Note: the PDK is modified. The flow below ran on IHP SG13G2 with a modified .lib file, in which the cells' delays, pin capacitances and power were randomly rescaled. The results are therefore not those of the original IHP SG13G2. The other PDK files (.lef, .gds, wire RC) are unchanged.

$ cat config.mk
export PLATFORM = ihp-sg13g2
export DESIGN_NAME = nrzi_stuff_enc
export DESIGN_NICKNAME = d
export VERILOG_FILES = /design/src/rtl/nrzi_stuff_enc.sv
export SDC_FILE = /design/constraint.sdc
export NUM_CORES = 1
export LEC_CHECK = 0
export BUFFER_PORTS_ARGS = -buffer_cell sg13g2_buf_4
export CAP_MARGIN = 30
export CORE_AREA = 18 18 81 84
export CTS_CLUSTER_DIAMETER = 30
export DETAILED_ROUTE_END_ITERATION = 7
export DIE_AREA = 0 0 99 102
export LIB_FILES = /design/modified/sg13g2_stdcell_typ_1p20V_25C.lib
export PLACE_DENSITY = 0.3
export SKIP_CTS_REPAIR_TIMING = 1
export SYNTH_ARGS = -nofsm -noshare
export SYNTH_HDL_FRONTEND = slang
export SYNTH_SLANG_ARGS = --single-unit
$ cat constraint.sdc
create_clock -name clk -period 1.1 [get_ports clk]
set_input_delay 0.055 -clock clk [delete_from_list [all_inputs] [get_ports clk]]
set_output_delay 0.055 -clock clk [all_outputs]
set_load 0.01 [all_outputs]
$ cat src/rtl/nrzi_stuff_enc.sv
// nrzi_stuff_enc: USB-style NRZI line encoder with a ready/valid input and a return to IDLE_LEVEL between packets.
// Define NRZI_STUFF_EN to insert a 0 after STUFF_LEN consecutive ones; otherwise it is a framed 1-cycle NRZI encoder.
module nrzi_stuff_enc #(
  parameter int unsigned STUFF_LEN  = 6,
  parameter logic        IDLE_LEVEL = 1'b1,
  parameter int unsigned CNT_W      = 8
) (
  input  logic             clk,
  input  logic             rst,
  input  logic             in_valid,
  input  logic             in_bit,
  input  logic             in_last,
  output logic             in_ready,
  output logic             out_valid,
  output logic             out_line,
  output logic [CNT_W-1:0] stuff_cnt
);

  if (STUFF_LEN < 1 || STUFF_LEN > 15) begin : g_bad_stuff_len
    $error("nrzi_stuff_enc: STUFF_LEN must be in 1..15");
  end

`ifdef NRZI_STUFF_EN
  typedef enum logic [1:0] {IDLE, RUN, STUFF} state_t;
`else
  typedef enum logic {IDLE, RUN} state_t;
`endif

  state_t state_q, state_d;
  logic   accept;
  logic   emit;
  logic   emit_bit;
  logic   base_level;
  logic   line_d;

`ifdef NRZI_STUFF_EN
  localparam logic [3:0] STUFF_LEN_W = 4'(STUFF_LEN);

  logic [3:0]       ones_q, ones_d, ones_inc;
  logic             last_q;
  logic [CNT_W-1:0] stuff_cnt_q;

  assign in_ready  = (state_q != STUFF);
  assign stuff_cnt = stuff_cnt_q;
  // A packet's first beat counts from zero, whatever run of ones ended the previous packet.
  assign ones_inc  = ((state_q == IDLE) ? 4'd0 : ones_q) + 4'd1;
`else
  assign in_ready  = 1'b1;
  assign stuff_cnt = '0;
`endif

  assign accept     = in_valid & in_ready;
  assign base_level = (state_q == IDLE) ? IDLE_LEVEL : out_line;

  always_comb begin
    // NOTE: every output of this block gets a default first so no path can infer a latch.
    state_d  = state_q;
    emit     = 1'b0;
    emit_bit = 1'b1;
`ifdef NRZI_STUFF_EN
    ones_d   = ones_q;
    if (state_q == STUFF) begin
      emit     = 1'b1;
      emit_bit = 1'b0;
      ones_d   = '0;
      state_d  = last_q ? IDLE : RUN;
    end else
`endif
    if (accept) begin
      emit     = 1'b1;
      emit_bit = in_bit;
      state_d  = in_last ? IDLE : RUN;
`ifdef NRZI_STUFF_EN
      ones_d = in_bit ? ones_inc : 4'd0;
      if (in_bit && (ones_inc == STUFF_LEN_W)) begin
        ones_d  = ones_inc;
        state_d = STUFF;
      end
`endif
    end
  end

  // A 0 toggles the line, a 1 holds it; with nothing to send the line holds mid-packet and idles otherwise.
  always_comb begin
    if (emit) begin
      line_d = emit_bit ? base_level : ~base_level;
    end else if (state_d == IDLE) begin
      line_d = IDLE_LEVEL;
    end else begin
      line_d = out_line;
    end
  end

  always_ff @(posedge clk or posedge rst) begin
    // NOTE: sequential state is assigned with <= so every register samples the pre-edge values.
    if (rst) begin
      state_q   <= IDLE;
      out_valid <= 1'b0;
      out_line  <= IDLE_LEVEL;
    end else begin
      state_q   <= state_d;
      out_valid <= emit;
      out_line  <= line_d;
    end
  end

`ifdef NRZI_STUFF_EN
  always_ff @(posedge clk or posedge rst) begin
    if (rst) begin
      ones_q      <= '0;
      last_q      <= 1'b0;
      stuff_cnt_q <= '0;
    end else begin
      ones_q <= ones_d;
      if (accept) begin
        last_q <= in_last;
      end
      if (accept && state_q == IDLE) begin
        stuff_cnt_q <= '0;
      end else if (state_q == STUFF && stuff_cnt_q != '1) begin
        stuff_cnt_q <= stuff_cnt_q + CNT_W'(1);
      end
    end
  end
`endif

endmodule

$ cat ihp-sg13g2_excerpts/config.mk
# Some lines of ihp-sg13g2/config.mk
# A value set with ?= is a default, which the design's own settings replace.
export DONT_USE_CELLS += \
sg13g2_lgcp_1 \
sg13g2_sighold \
sg13g2_slgcp_1 \
sg13g2_dfrbp_2
export IO_PLACER_V ?= Metal2
export IO_PLACER_H ?= Metal3
export CORE_MARGIN ?= 17.5
export PLACE_DENSITY ?= 0.65
export MIN_ROUTING_LAYER    ?= Metal2
export MAX_ROUTING_LAYER    ?= Metal5
$ cat ihp-sg13g2_excerpts/tech.lef
# Some lines of ihp-sg13g2/lef/sg13g2_tech.lef
LAYER Metal1
  TYPE ROUTING ;
  DIRECTION HORIZONTAL ;
  PITCH 0.42 ;
  WIDTH 0.16 ;
END Metal1
LAYER Metal2
  TYPE ROUTING ;
  DIRECTION VERTICAL ;
  PITCH 0.48 ;
  WIDTH 0.20 ;
END Metal2
LAYER Metal3
  TYPE ROUTING ;
  DIRECTION HORIZONTAL ;
  PITCH 0.42 ;
  WIDTH 0.20 ;
END Metal3
LAYER Metal4
  TYPE ROUTING ;
  DIRECTION VERTICAL ;
  PITCH 0.48 ;
  WIDTH 0.20 ;
END Metal4
LAYER Metal5
  TYPE ROUTING ;
  DIRECTION HORIZONTAL ;
  PITCH 0.42 ;
  WIDTH 0.20 ;
END Metal5
# Some lines of ihp-sg13g2/lef/sg13g2_stdcell.lef
SITE CoreSite
  CLASS CORE ;
  SIZE 0.48 BY 3.78 ;
END CoreSite
$ cat ihp-sg13g2_excerpts/setRC.tcl
# Some lines of ihp-sg13g2/setRC.tcl
# kohm/um and pF/um, for estimates until the routed wires are extracted.
set_layer_rc -layer Metal2 -resistance 2.53519E-03 -capacitance 1.69121E-04
set_layer_rc -layer Metal3 -resistance 1.54329E-03 -capacitance 1.82832E-04
set_layer_rc -layer Metal4 -resistance 6.31424E-04 -capacitance 1.66454E-04
set_layer_rc -layer Metal5 -resistance 6.84051E-04 -capacitance 8.57431E-05
set_wire_rc -signal -resistance 2.07259E-03 -capacitance 1.73072E-04
set_wire_rc -clock -resistance 2.48603E-03 -capacitance 1.44812E-04
$ cat ihp-sg13g2_excerpts/modified/cells.lib
/* modified .lib (not the original values) */
/* An excerpt, not the whole library; the values are the modified ones that the flow read. Cells:
   for some kinds of gate, the type with the most total area after synthesis of the first run. Some
   cells of the worst setup path after layout of the first run are included. Some of that path's
   arcs have their delay table, with only the index points near the path's slews and loads. Further
   tables are examples, with their first few index points only. Other cells, attributes and tables
   are omitted. */
/* /design/modified/sg13g2_stdcell_typ_1p20V_25C.lib (modified) */
library (sg13g2_stdcell_typ_1p20V_25C) {
  delay_model : table_lookup;
  capacitive_load_unit (1,pf);
  leakage_power_unit : "1pW";
  time_unit : "1ns";
  voltage_unit : "1V";
  nom_voltage : 1.2;
  power_lut_template (POWER_7x7ds1) {
    variable_1 : input_transition_time;
    variable_2 : total_output_net_capacitance;
  }
  lu_table_template (TIMING_DELAY_7x7ds1) {
    variable_1 : input_net_transition;
    variable_2 : total_output_net_capacitance;
  }
  power_lut_template (passive_POWER_7x1ds1) {
    variable_1 : input_transition_time;
  }
  cell (sg13g2_a21oi_1) {
    area : 9.072;
    cell_leakage_power : 154.544;
    pin (Y) {
      direction : "output";
      function : "!((A1*A2)+B1)";
      timing () {
        related_pin : "A1";
        timing_sense : negative_unate;
        timing_type : combinational;
        cell_rise (TIMING_DELAY_7x7ds1) {
          index_1 ("0.0186, 0.0966, 0.174");
          index_2 ("0.001, 0.0234");
          values ( \
            "0.0304916, 0.116157", \
            "0.0472211, 0.137255", \
            "0.0563788, 0.154994" \
          );
        }
      }
    }
    pin (A1) {
      direction : "input";
      capacitance : 0.00256183;
      rise_capacitance : 0.00253803;
      fall_capacitance : 0.00258563;
    }
    pin (A2) {
      direction : "input";
      capacitance : 0.00259207;
      rise_capacitance : 0.00263145;
      fall_capacitance : 0.00255269;
    }
    pin (B1) {
      direction : "input";
      capacitance : 0.00244655;
      rise_capacitance : 0.00250648;
      fall_capacitance : 0.00238662;
    }
  }
  cell (sg13g2_buf_1) {
    area : 7.2576;
    cell_leakage_power : 115.833;
    pin (X) {
      direction : "output";
      function : "A";
      internal_power () {
        related_pin : "A";
        rise_power (POWER_7x7ds1) {
          index_1 ("0.0186, 0.0966");
          index_2 ("0.001, 0.0234");
          values ( \
            "0.00605729, 0.00649189", \
            "0.00576963, 0.00612586" \
          );
        }
      }
    }
    pin (A) {
      direction : "input";
      capacitance : 0.00201442;
      rise_capacitance : 0.00204053;
      fall_capacitance : 0.0019883;
    }
  }
  cell (sg13g2_buf_4) {
    area : 14.5152;
    pin (X) {
      direction : "output";
      function : "A";
      timing () {
        related_pin : "A";
        timing_sense : positive_unate;
        timing_type : combinational;
        cell_rise (TIMING_DELAY_7x7ds1) {
          index_1 ("0.0186, 0.0966");
          index_2 ("0.001, 0.0936");
          values ( \
            "0.053147, 0.109854", \
            "0.0844215, 0.142015" \
          );
        }
      }
    }
    pin (A) {
      direction : "input";
      capacitance : 0.00329491;
      rise_capacitance : 0.00343469;
      fall_capacitance : 0.00315515;
    }
  }
  cell (sg13g2_dfrbpq_1) {
    area : 48.9888;
    cell_leakage_power : 423.728;
    pin (Q) {
      direction : "output";
      function : "IQ";
      timing () {
        related_pin : "CLK";
        timing_sense : non_unate;
        timing_type : rising_edge;
        cell_fall (TIMING_DELAY_7x7ds1) {
          index_1 ("0.0186, 0.0966");
          index_2 ("0.001, 0.0234, 0.039");
          values ( \
            "0.126514, 0.171477, 0.199859", \
            "0.157353, 0.202419, 0.230914" \
          );
        }
      }
    }
    pin (CLK) {
      direction : "input";
      capacitance : 0.00304665;
      rise_capacitance : 0.00326629;
      fall_capacitance : 0.0027904;
      internal_power () {
        rise_power (passive_POWER_7x1ds1) {
          index_1 ("0.0186, 0.0966");
          values ( \
            "0.00751182, 0.00724914" \
          );
        }
      }
    }
    pin (D) {
      direction : "input";
      capacitance : 0.00156158;
      rise_capacitance : 0.00155048;
      fall_capacitance : 0.00157269;
    }
    pin (RESET_B) {
      direction : "input";
      capacitance : 0.00559533;
      rise_capacitance : 0.00560625;
      fall_capacitance : 0.00558622;
    }
    ff (IQ,IQN) {
      clear : "RESET_B'";
      clocked_on : "CLK";
      next_state : "D";
    }
  }
  cell (sg13g2_inv_1) {
    area : 5.4432;
    cell_leakage_power : 86.3144;
    pin (Y) {
      direction : "output";
      function : "!(A)";
      timing () {
        related_pin : "A";
        timing_sense : negative_unate;
        timing_type : combinational;
        cell_rise (TIMING_DELAY_7x7ds1) {
          index_1 ("0.0186, 0.0966, 0.174");
          index_2 ("0.001, 0.0234");
          values ( \
            "0.0220042, 0.0908397", \
            "0.0426217, 0.136296", \
            "0.0529215, 0.172302" \
          );
        }
      }
    }
    pin (A) {
      direction : "input";
      capacitance : 0.00275275;
      rise_capacitance : 0.00280243;
      fall_capacitance : 0.00270308;
    }
  }
  cell (sg13g2_nand2_1) {
    area : 7.2576;
    cell_leakage_power : 71.4961;
    pin (Y) {
      direction : "output";
      function : "!(A*B)";
      timing () {
        related_pin : "A";
        timing_sense : negative_unate;
        timing_type : combinational;
        cell_rise (TIMING_DELAY_7x7ds1) {
          index_1 ("0.0186, 0.0966");
          index_2 ("0.001, 0.0234");
          values ( \
            "0.0190831, 0.0729627", \
            "0.0367127, 0.108791" \
          );
        }
      }
    }
    pin (A) {
      direction : "input";
      capacitance : 0.0032611;
      rise_capacitance : 0.00330823;
      fall_capacitance : 0.00321397;
    }
    pin (B) {
      direction : "input";
      capacitance : 0.00336528;
      rise_capacitance : 0.00349851;
      fall_capacitance : 0.00323203;
    }
  }
  cell (sg13g2_nor2b_2) {
    area : 12.7008;
    cell_leakage_power : 293.502;
    pin (Y) {
      direction : "output";
      function : "!(A+!B_N)";
      timing () {
        related_pin : "A";
        timing_sense : negative_unate;
        timing_type : combinational;
        cell_rise (TIMING_DELAY_7x7ds1) {
          index_1 ("0.0186, 0.0966, 0.174");
          index_2 ("0.001, 0.0468, 0.078");
          values ( \
            "0.0205837, 0.111835, 0.172252", \
            "0.0343746, 0.135503, 0.196013", \
            "0.0413411, 0.158001, 0.219374" \
          );
        }
      }
    }
    pin (A) {
      direction : "input";
      capacitance : 0.0048209;
      rise_capacitance : 0.00495378;
      fall_capacitance : 0.00468803;
    }
    pin (B_N) {
      direction : "input";
      capacitance : 0.0022784;
      rise_capacitance : 0.00231627;
      fall_capacitance : 0.00224053;
    }
  }
  cell (sg13g2_tiehi) {
    area : 7.2576;
    cell_leakage_power : 81.8732;
    pin (L_HI) {
      direction : "output";
      function : "1";
    }
  }
  cell (sg13g2_xnor2_1) {
    area : 14.5152;
    cell_leakage_power : 183.081;
    pin (Y) {
      direction : "output";
      function : "!(A^B)";
      timing () {
        related_pin : "A";
        timing_sense : non_unate;
        timing_type : combinational;
        cell_rise (TIMING_DELAY_7x7ds1) {
          index_1 ("0.0186, 0.0966, 0.174");
          index_2 ("0.001, 0.0234, 0.039");
          values ( \
            "0.041885, 0.14354, 0.212787", \
            "0.0630921, 0.168309, 0.237837", \
            "0.0762663, 0.189703, 0.259831" \
          );
        }
      }
      internal_power () {
        related_pin : "B";
        rise_power (POWER_7x7ds1) {
          index_1 ("0.0186, 0.0966, 0.174");
          index_2 ("0.001, 0.0234, 0.039");
          values ( \
            "0.00572736, 0.00570355, 0.00557361", \
            "0.00548458, 0.00559809, 0.0055705", \
            "0.0054886, 0.00560812, 0.00556853" \
          );
        }
      }
    }
    pin (A) {
      direction : "input";
      capacitance : 0.00494718;
      rise_capacitance : 0.00497638;
      fall_capacitance : 0.00491797;
    }
    pin (B) {
      direction : "input";
      capacitance : 0.00447771;
      rise_capacitance : 0.00449646;
      fall_capacitance : 0.00445897;
    }
  }
}
Results with the modified .lib:
=== Use of the excerpt's cells after synthesis of the first run ===
{| class="wikitable"
|+ Cells by type
! library cell !! count !! area (um^2)
|-
| dfrbpq_1 || 3 || 147.0
|-
| buf_1 || 9 || 65.3
|-
| xnor2_1 || 1 || 14.5
|-
| nor2b_2 || 1 || 12.7
|-
| inv_1 || 2 || 10.9
|-
| a21oi_1 || 1 || 9.1
|-
| nand2_1 || 1 || 7.3
|-
| tiehi || 1 || 7.3
|-
| types not in the excerpt (2) || 2 || 14.5
|-
| all cells || 21 || 288.5
|}

=== Cell delays on the worst setup path of the routed design of the first run ===
Extracted parasitics: loads include the wires, and delays are computed at the effective capacitance, not at the whole load.

* Path type: flip-flop to output port
* Clock arrival at the launching flip-flop: 0.0990 ns

{| class="wikitable"
|+ Arc by arc
! library cell !! pins !! edge in and out !! wire delay to the input (ns) !! input slew (ns) !! load capacitance (pF) !! cell delay (ns) !! arrival at the output (ns)
|-
| dfrbpq_1 || CLK -> Q || rise -> fall || 0.0000 || 0.0238 || 0.0080 || 0.1426 || 0.2416
|-
| inv_1 || A -> Y || fall -> rise || 0.0001 || 0.0274 || 0.0038 || 0.0334 || 0.2750
|-
| buf_4 || A -> X || rise -> rise || 0.0000 || 0.0265 || 0.0136 || 0.0640 || 0.3390
|}

* Arrival time: 0.3393 ns
* Data required time: 1.0450 ns
* Slack: 0.7057 ns

Results with the modified .lib:
==> results of run 1 <==
==> worst register-to-register path: stages (launching register included) <==
cell and delay [ps]:
dfrbpq_1 150, nand2_1 50, xnor2_1 60
==> cells in the mapped netlist <==
library cell  number
nor2b_2            1
tielo              1
nand2_1            1
buf_1              9
nor2_1             1
inv_1              2
dfrbpq_1           3
xnor2_1            1
tiehi              1
a21oi_1            1
==> state kept, by name, summed over array words and instances, names as in the netlist <==
name / cells
out_line: 1
out_valid: 1
state_q: 1
==> power by group <==
part / total (mW) / switching [mW] / internal (mW)
combinational: 0.0379 / 0.0181 / 0.0198
sequential: 0.112 / 0.00340 / 0.109
clock: 0.128 / 0.0370 / 0.0910
==> cell type report <==
cell class	instances	area, sq um	area share
multi-input combinational	5	50.8	0.126
inverter	2	10.9	0.0270
tie	9	65.3	0.162
timing repair buffer	6	87.1	0.216
clock buffer	4	41.7	0.104
sequential	3	147	0.365
==> cell families after synthesis <==
kind of cell	after synthesis	share of synthesized area
AO/OA/AOI/OAI	1	0.0314
XOR/XNOR	1	0.0503
buffers and inverters	11	0.264
flip-flops	3	0.509
other	2	0.0503
AND/OR/NAND/NOR	3	0.0943
==> final timing paths <==
kind                                   endpoint  slack (ps)  depth (start not counted)
max                                    out_line         710                          2
min in group asynchronous     state_q$_DFF_PP0_         170                          2
max reg2reg                out_line$_DFFE_PP1P_         740                          2
min reg2reg                   state_q$_DFF_PP0_         230                          2
max in group asynchronous   out_valid$_DFF_PP0_         910                          2
min                         out_valid$_DFF_PP0_          30                          1
==> per-stage QoR <==
step | utilization | hold WS, ps | area, sq um
after floorplan | - | 81.4 | 339
after global placement | 0.0900 | 134 | 361
after detailed placement | 0.0900 | 133 | 361
after CTS | 0.100 | 28.1 | 403
after global routing | 0.100 | 23.4 | 403
final | 0.100 | 31.1 | 403
==> routing by layer <==
layer,global-route usage,wire length (microns),vias up,part of all wire
Metal2,0.0282,305,42,0.45
Metal4,0,0,0,0
Metal1,-,-,61,-
Metal5,0,0,-,0
Metal3,0.0171,366,0,0.54
==> flow_metrics.py, run 1 <==
metrics = {
    "worst_setup_path": {
        "cp_top_family": "flip-flops",
        "required_ps": 1040,
        "start_kind": "register",
        "path_max_fanout": 2,
        "cp_slowest_stage_delay_ps": 140,
        "r2r-start": "state_q$_DFF_PP0_",
        "critPathCaptureType": "output pin",
        "crit_slowest_cell": "dfrbpq_1",
        "startpoint": "out_line$_DFFE_PP1P_",
        "arrival_ps": 340,
        "crit_chain": "inv_1 > buf_4",
        "crit_buf_inv": 2,
        "critical_path_class": "reg -> out",
    },
    "flow_run": {
        "cap_violations": 0,
    },
    "power": {
        "total_power_mw": 0.278,
        "p_leak_nw": 314,
        "power.density_nw_per_um2": 690,
        "max-vdd-ir-drop_mv": 1.33,
    },
    "clock_network": {
        "clk_pin_slew_worst_paths_ps": 20,
        "cts_buffer_depth": 2,
        "clock_sinks": 3,
        "cts_tree": "done",
        "cts_inserted_buffers": 3,
        "insertion_delay_ps": 100,
        "cts-root-buf": "buf_2",
        "cts_htree_levels": 1,
    },
    "timing": {
        "drv_fanout": 0,
        "slew_headroom": 0.964,
        "rsz0062_at_grt": "false",
        "fin_crit_ps": 394,
        "finalSetupTns_ps": 0,
        "worst_pin_slew_ps": 91.3,
        "finalSetupViolCount": 0,
        "period_share": 0.358,
        "hold_viol": 0,
        "drv_slew": 0,
        "fmax_mhz": 2540,
        "clock_skew_ps": 0.00171,
        "fin_ws_ps": 706,
    },
    "die": {
        "dieArea_sq_um": 10100,
        "die_h_microns": 102,
        "fp.dieW_microns": 99,
        "coreArea_sq_um": 4010,
        "top_level_ports": 16,
        "tap-cell-count": 0,
        "initial_core_util": 0.0719,
        "rows": 17,
    },
    "synth": {
        "yosys_warnings": 1,
        "syn_area_sq_um": 288,
        "ys_types": 10,
        "synth_top_area_share": 0.509,
        "yosysTopAreaCell": "dfrbpq_1",
        "seq_area_frac_synth": 0.509,
        "syn_area_per_cell_sq_um": 13.7,
        "synthCells": 21,
        "ys_top_cells_by_area": "dfrbpq_1, buf_1, xnor2_1",
        "ys_ff_latch": 3,
    },
    "cells_and_area": {
        "final_common_cell": "tielo",
        "final_cell_mix": "tielo, buf_4, buf_2, dfrbpq_1, inv_1",
        "n_antenna_cell": 0,
        "instances_no_fill": 29,
        "drive_gt1_frac": 0.379,
        "area_growth_pct": 39.6,
        "nFillCells": 316,
        "fin_nets": 35,
    },
    "detailed_routing": {
        "routedWlPerCell_microns": 23.2,
        "dr_total_vias": 103,
        "final_antenna_net_count": 0,
        "drtPass1Iterations": 2,
        "remaining_drc_errors": 0,
        "vias_per_cell": 3.55,
        "wirelength_microns": 672,
        "drtIter0Drc": 8,
    },
    "place": {
        "dp_hpwl_microns": 573,
        "port_buffers": 6,
        "dp_cells": 25,
        "place_congestion": 0.473,
        "pre_cts_ws_ps": 746,
    },
    "grt": {
        "grt_pass1_wl_microns": 928,
        "grt_usage": 0.0111,
        "antenna_found_initial": 0,
        "grt_pass1_vias": 122,
        "grt_remaining_overflow": 0,
        "grt_max_degree": 5,
    },
    "hold_path": {
        "hold_path_class": "in -> reg",
        "min_from": "in_valid",
    },
    "outcome": {
        "status": "finished clean",
    },
}
No activity file was read; power rests on OpenSTA's default activity.
==> run 2: changes to the inputs <==
--- a/config.mk
+++ b/config.mk
@@ -5,6 +5,7 @@
 export SDC_FILE = /design/constraint.sdc
 export NUM_CORES = 1
 export LEC_CHECK = 0
+export ABC_AREA = 1
 export BUFFER_PORTS_ARGS = -buffer_cell sg13g2_buf_4
 export CAP_MARGIN = 30
 export CORE_AREA = 18 18 81 84
==> constraint.sdc (replaced) <==
create_clock -name clk -period 0.8 [get_ports clk]
set_input_delay 0.04 -clock clk [delete_from_list [all_inputs] [get_ports clk]]
set_output_delay 0.04 -clock clk [all_outputs]
set_load 0.01 [all_outputs]
Results with the modified .lib:
==> flow_metrics.py, run 2 <==
metrics = {
    "clock_network": {
        "cts_tree": "done",
        "cts_inserted_buffers": 3,
        "cts-root-buf": "buf_2",
        "insertion_delay_ps": 100,
        "clock_sinks": 3,
        "clk_pin_slew_worst_paths_ps": 20,
        "cts_buffer_depth": 2,
        "cts_htree_levels": 1,
    },
    "timing": {
        "finalSetupViolCount": 0,
        "clock_skew_ps": 0.255,
        "drv_fanout": 0,
        "rsz0062_at_grt": "false",
        "drv_slew": 0,
        "fin_ws_ps": 420,
        "fmax_mhz": 2630,
        "fin_crit_ps": 380,
        "hold_viol": 0,
        "period_share": 0.475,
        "worst_pin_slew_ps": 91.9,
        "slew_headroom": 0.963,
        "finalSetupTns_ps": 0,
    },
    "cells_and_area": {
        "reg_top3": "out_line x1, out_valid x1, state_q x1",
        "fin_nets": 36,
        "final_common_cell": "tielo",
        "design_area_sq_um": 412,
        "multi_input_area_sq_um": 49.0,
        "final_cell_mix": "tielo, buf_4, buf_2, dfrbpq_1, inv_1",
        "instances_no_fill": 30,
        "drive_gt1_frac": 0.400,
        "area_growth_pct": 38.4,
        "nFillCells": 317,
        "n_antenna_cell": 0,
        "regArea_sq_um": 147,
    },
    "synth": {
        "ys_ff_latch": 3,
        "synthCells": 22,
        "synth_common_cells": "buf_1, dfrbpq_1, inv_1",
        "synth_comb_area_leader": "buffers and inverters",
        "syn_area_sq_um": 298,
        "syn_area_per_cell_sq_um": 13.5,
        "synth.area.mux_share": 0,
        "synth_most_common_cell": "buf_1",
        "yosysTopAreaCell": "dfrbpq_1",
        "synth-simple-area-share": 0.0854,
        "yosys_warnings": 1,
        "synth-compound-area-share": 0.0305,
        "ys_top_cells_by_area": "dfrbpq_1, buf_1, xnor2_1",
        "synth-xor-area-share": 0.0488,
        "synthFlopType": "dfrbpq_1",
        "ys_types": 11,
        "synth_top_area_share": 0.494,
        "seq_area_frac_synth": 0.494,
    },
    "detailed_routing": {
        "drtPass1Iterations": 2,
        "wirelength_microns": 671,
        "final_antenna_net_count": 0,
        "dr_total_vias": 107,
        "vias_per_cell": 3.57,
        "remaining_drc_errors": 0,
        "drtIter0Drc": 4,
        "routedWlPerCell_microns": 22.4,
    },
    "worst_setup_path": {
        "cp_slowest_stage_delay_ps": 140,
        "arrival_ps": 340,
        "path_max_fanout": 2,
        "required_ps": 760,
        "start_kind": "register",
        "r2r-end": "out_line$_DFFE_PP1P_",
        "crit_chain": "inv_1 > buf_4",
        "r2r_slack_ps": 440,
        "ff2ff_path_depth": 2,
        "critical_path_class": "reg -> out",
        "r2r-start": "state_q$_DFF_PP0_",
        "crit_slowest_cell": "dfrbpq_1",
        "critPathCaptureType": "output pin",
    },
    "hold_path": {
        "hold_path_class": "in -> reg",
        "hold_depth": 1,
        "min_from": "in_valid",
        "min_to": "out_valid$_DFF_PP0_",
    },
    "grt": {
        "grt_usage": 0.0112,
        "gr-max-usage-layer": "Metal2",
        "grt_util_metal4": 0,
        "grtUsagemetal3": 0.0145,
        "antenna_found_initial": 0,
        "grt_max_degree": 5,
        "grt_pass1_wl_microns": 928,
        "grt_remaining_overflow": 0,
        "use_metal2": 0.0320,
        "grt_pass1_vias": 139,
    },
    "die": {
        "coreArea_sq_um": 4010,
        "fp.dieW_microns": 99,
        "top_level_ports": 16,
        "initial_core_util": 0.0742,
        "die_h_microns": 102,
        "dieArea_sq_um": 10100,
        "tap-cell-count": 0,
        "rows": 17,
    },
    "power": {
        "total_power_mw": 0.385,
        "max-vdd-ir-drop_mv": 2.67,
        "p_leak_nw": 314,
        "power.density_nw_per_um2": 935,
    },
    "outcome": {
        "status": "finished clean",
    },
    "place": {
        "place_area_sq_um": 370,
        "place_congestion": 0.480,
        "port_buffers": 6,
        "dp_cells": 26,
        "pre_cts_ws_ps": 437,
    },
    "flow_run": {
        "cap_violations": 0,
    },
}
## run 2: cells by family after synthesis
group,after synthesis
buffers and inverters,12
flip-flops,3
AND/OR/NAND/NOR,3
other,2
AO/OA/AOI/OAI,1
XOR/XNOR,1
## run 2: worst max-delay path, delay by kind of cell, from the launching register on
| kind | cells | cell delay (ps) |
|---|---|---|
| flops | 1 | 140 |
| buf+inv | 2 | 90 |
## run 2: through the flow
| stage | util | hold slack, ps |
|---|---|---|
| after floorplan | - | 66.4 |
| after detailed placement | 0.0923 | 124 |
| after global placement | 0.0923 | 124 |
| final | 0.103 | 20.1 |
| after global routing | 0.103 | 13.7 |
| after CTS | 0.103 | 17.4 |
## run 2: power breakdown
part / internal (mW) / switching [mW] / total (mW)
Clock: 0.125 / 0.0527 / 0.178
Sequential: 0.149 / 0.00452 / 0.154
Combinational: 0.0268 / 0.0264 / 0.0532
## run 2: final cells by class
cell class | instances | area share
repair buffers | 6 | 0.211
clock buffers | 4 | 0.101
flip-flops and latches | 3 | 0.357
inverters | 3 | 0.0529
tie cells | 9 | 0.159
multi-input cells | 5 | 0.119
## run 2: layer usage
metal	vias to the layer above	wire length, microns
Metal5	-	0
Metal1	62	-
Metal3	0	322
Metal2	45	348
Metal4	0	0
## run 2: worst max-delay path by stage
stage | depth (start not counted) | endpoint | start
3_5_place_dp | 2 | out_line$_DFFE_PP1P_ | state_q$_DFF_PP0_
4_1_cts | 2 | out_line | out_line$_DFFE_PP1P_
6_report | 2 | out_line | out_line$_DFFE_PP1P_
5_1_grt | 2 | out_line | out_line$_DFFE_PP1P_
3_3_place_gp | 2 | out_line$_DFFE_PP1P_ | state_q$_DFF_PP0_
2_1_floorplan | 2 | out_line$_DFFE_PP1P_ | state_q$_DFF_PP0_
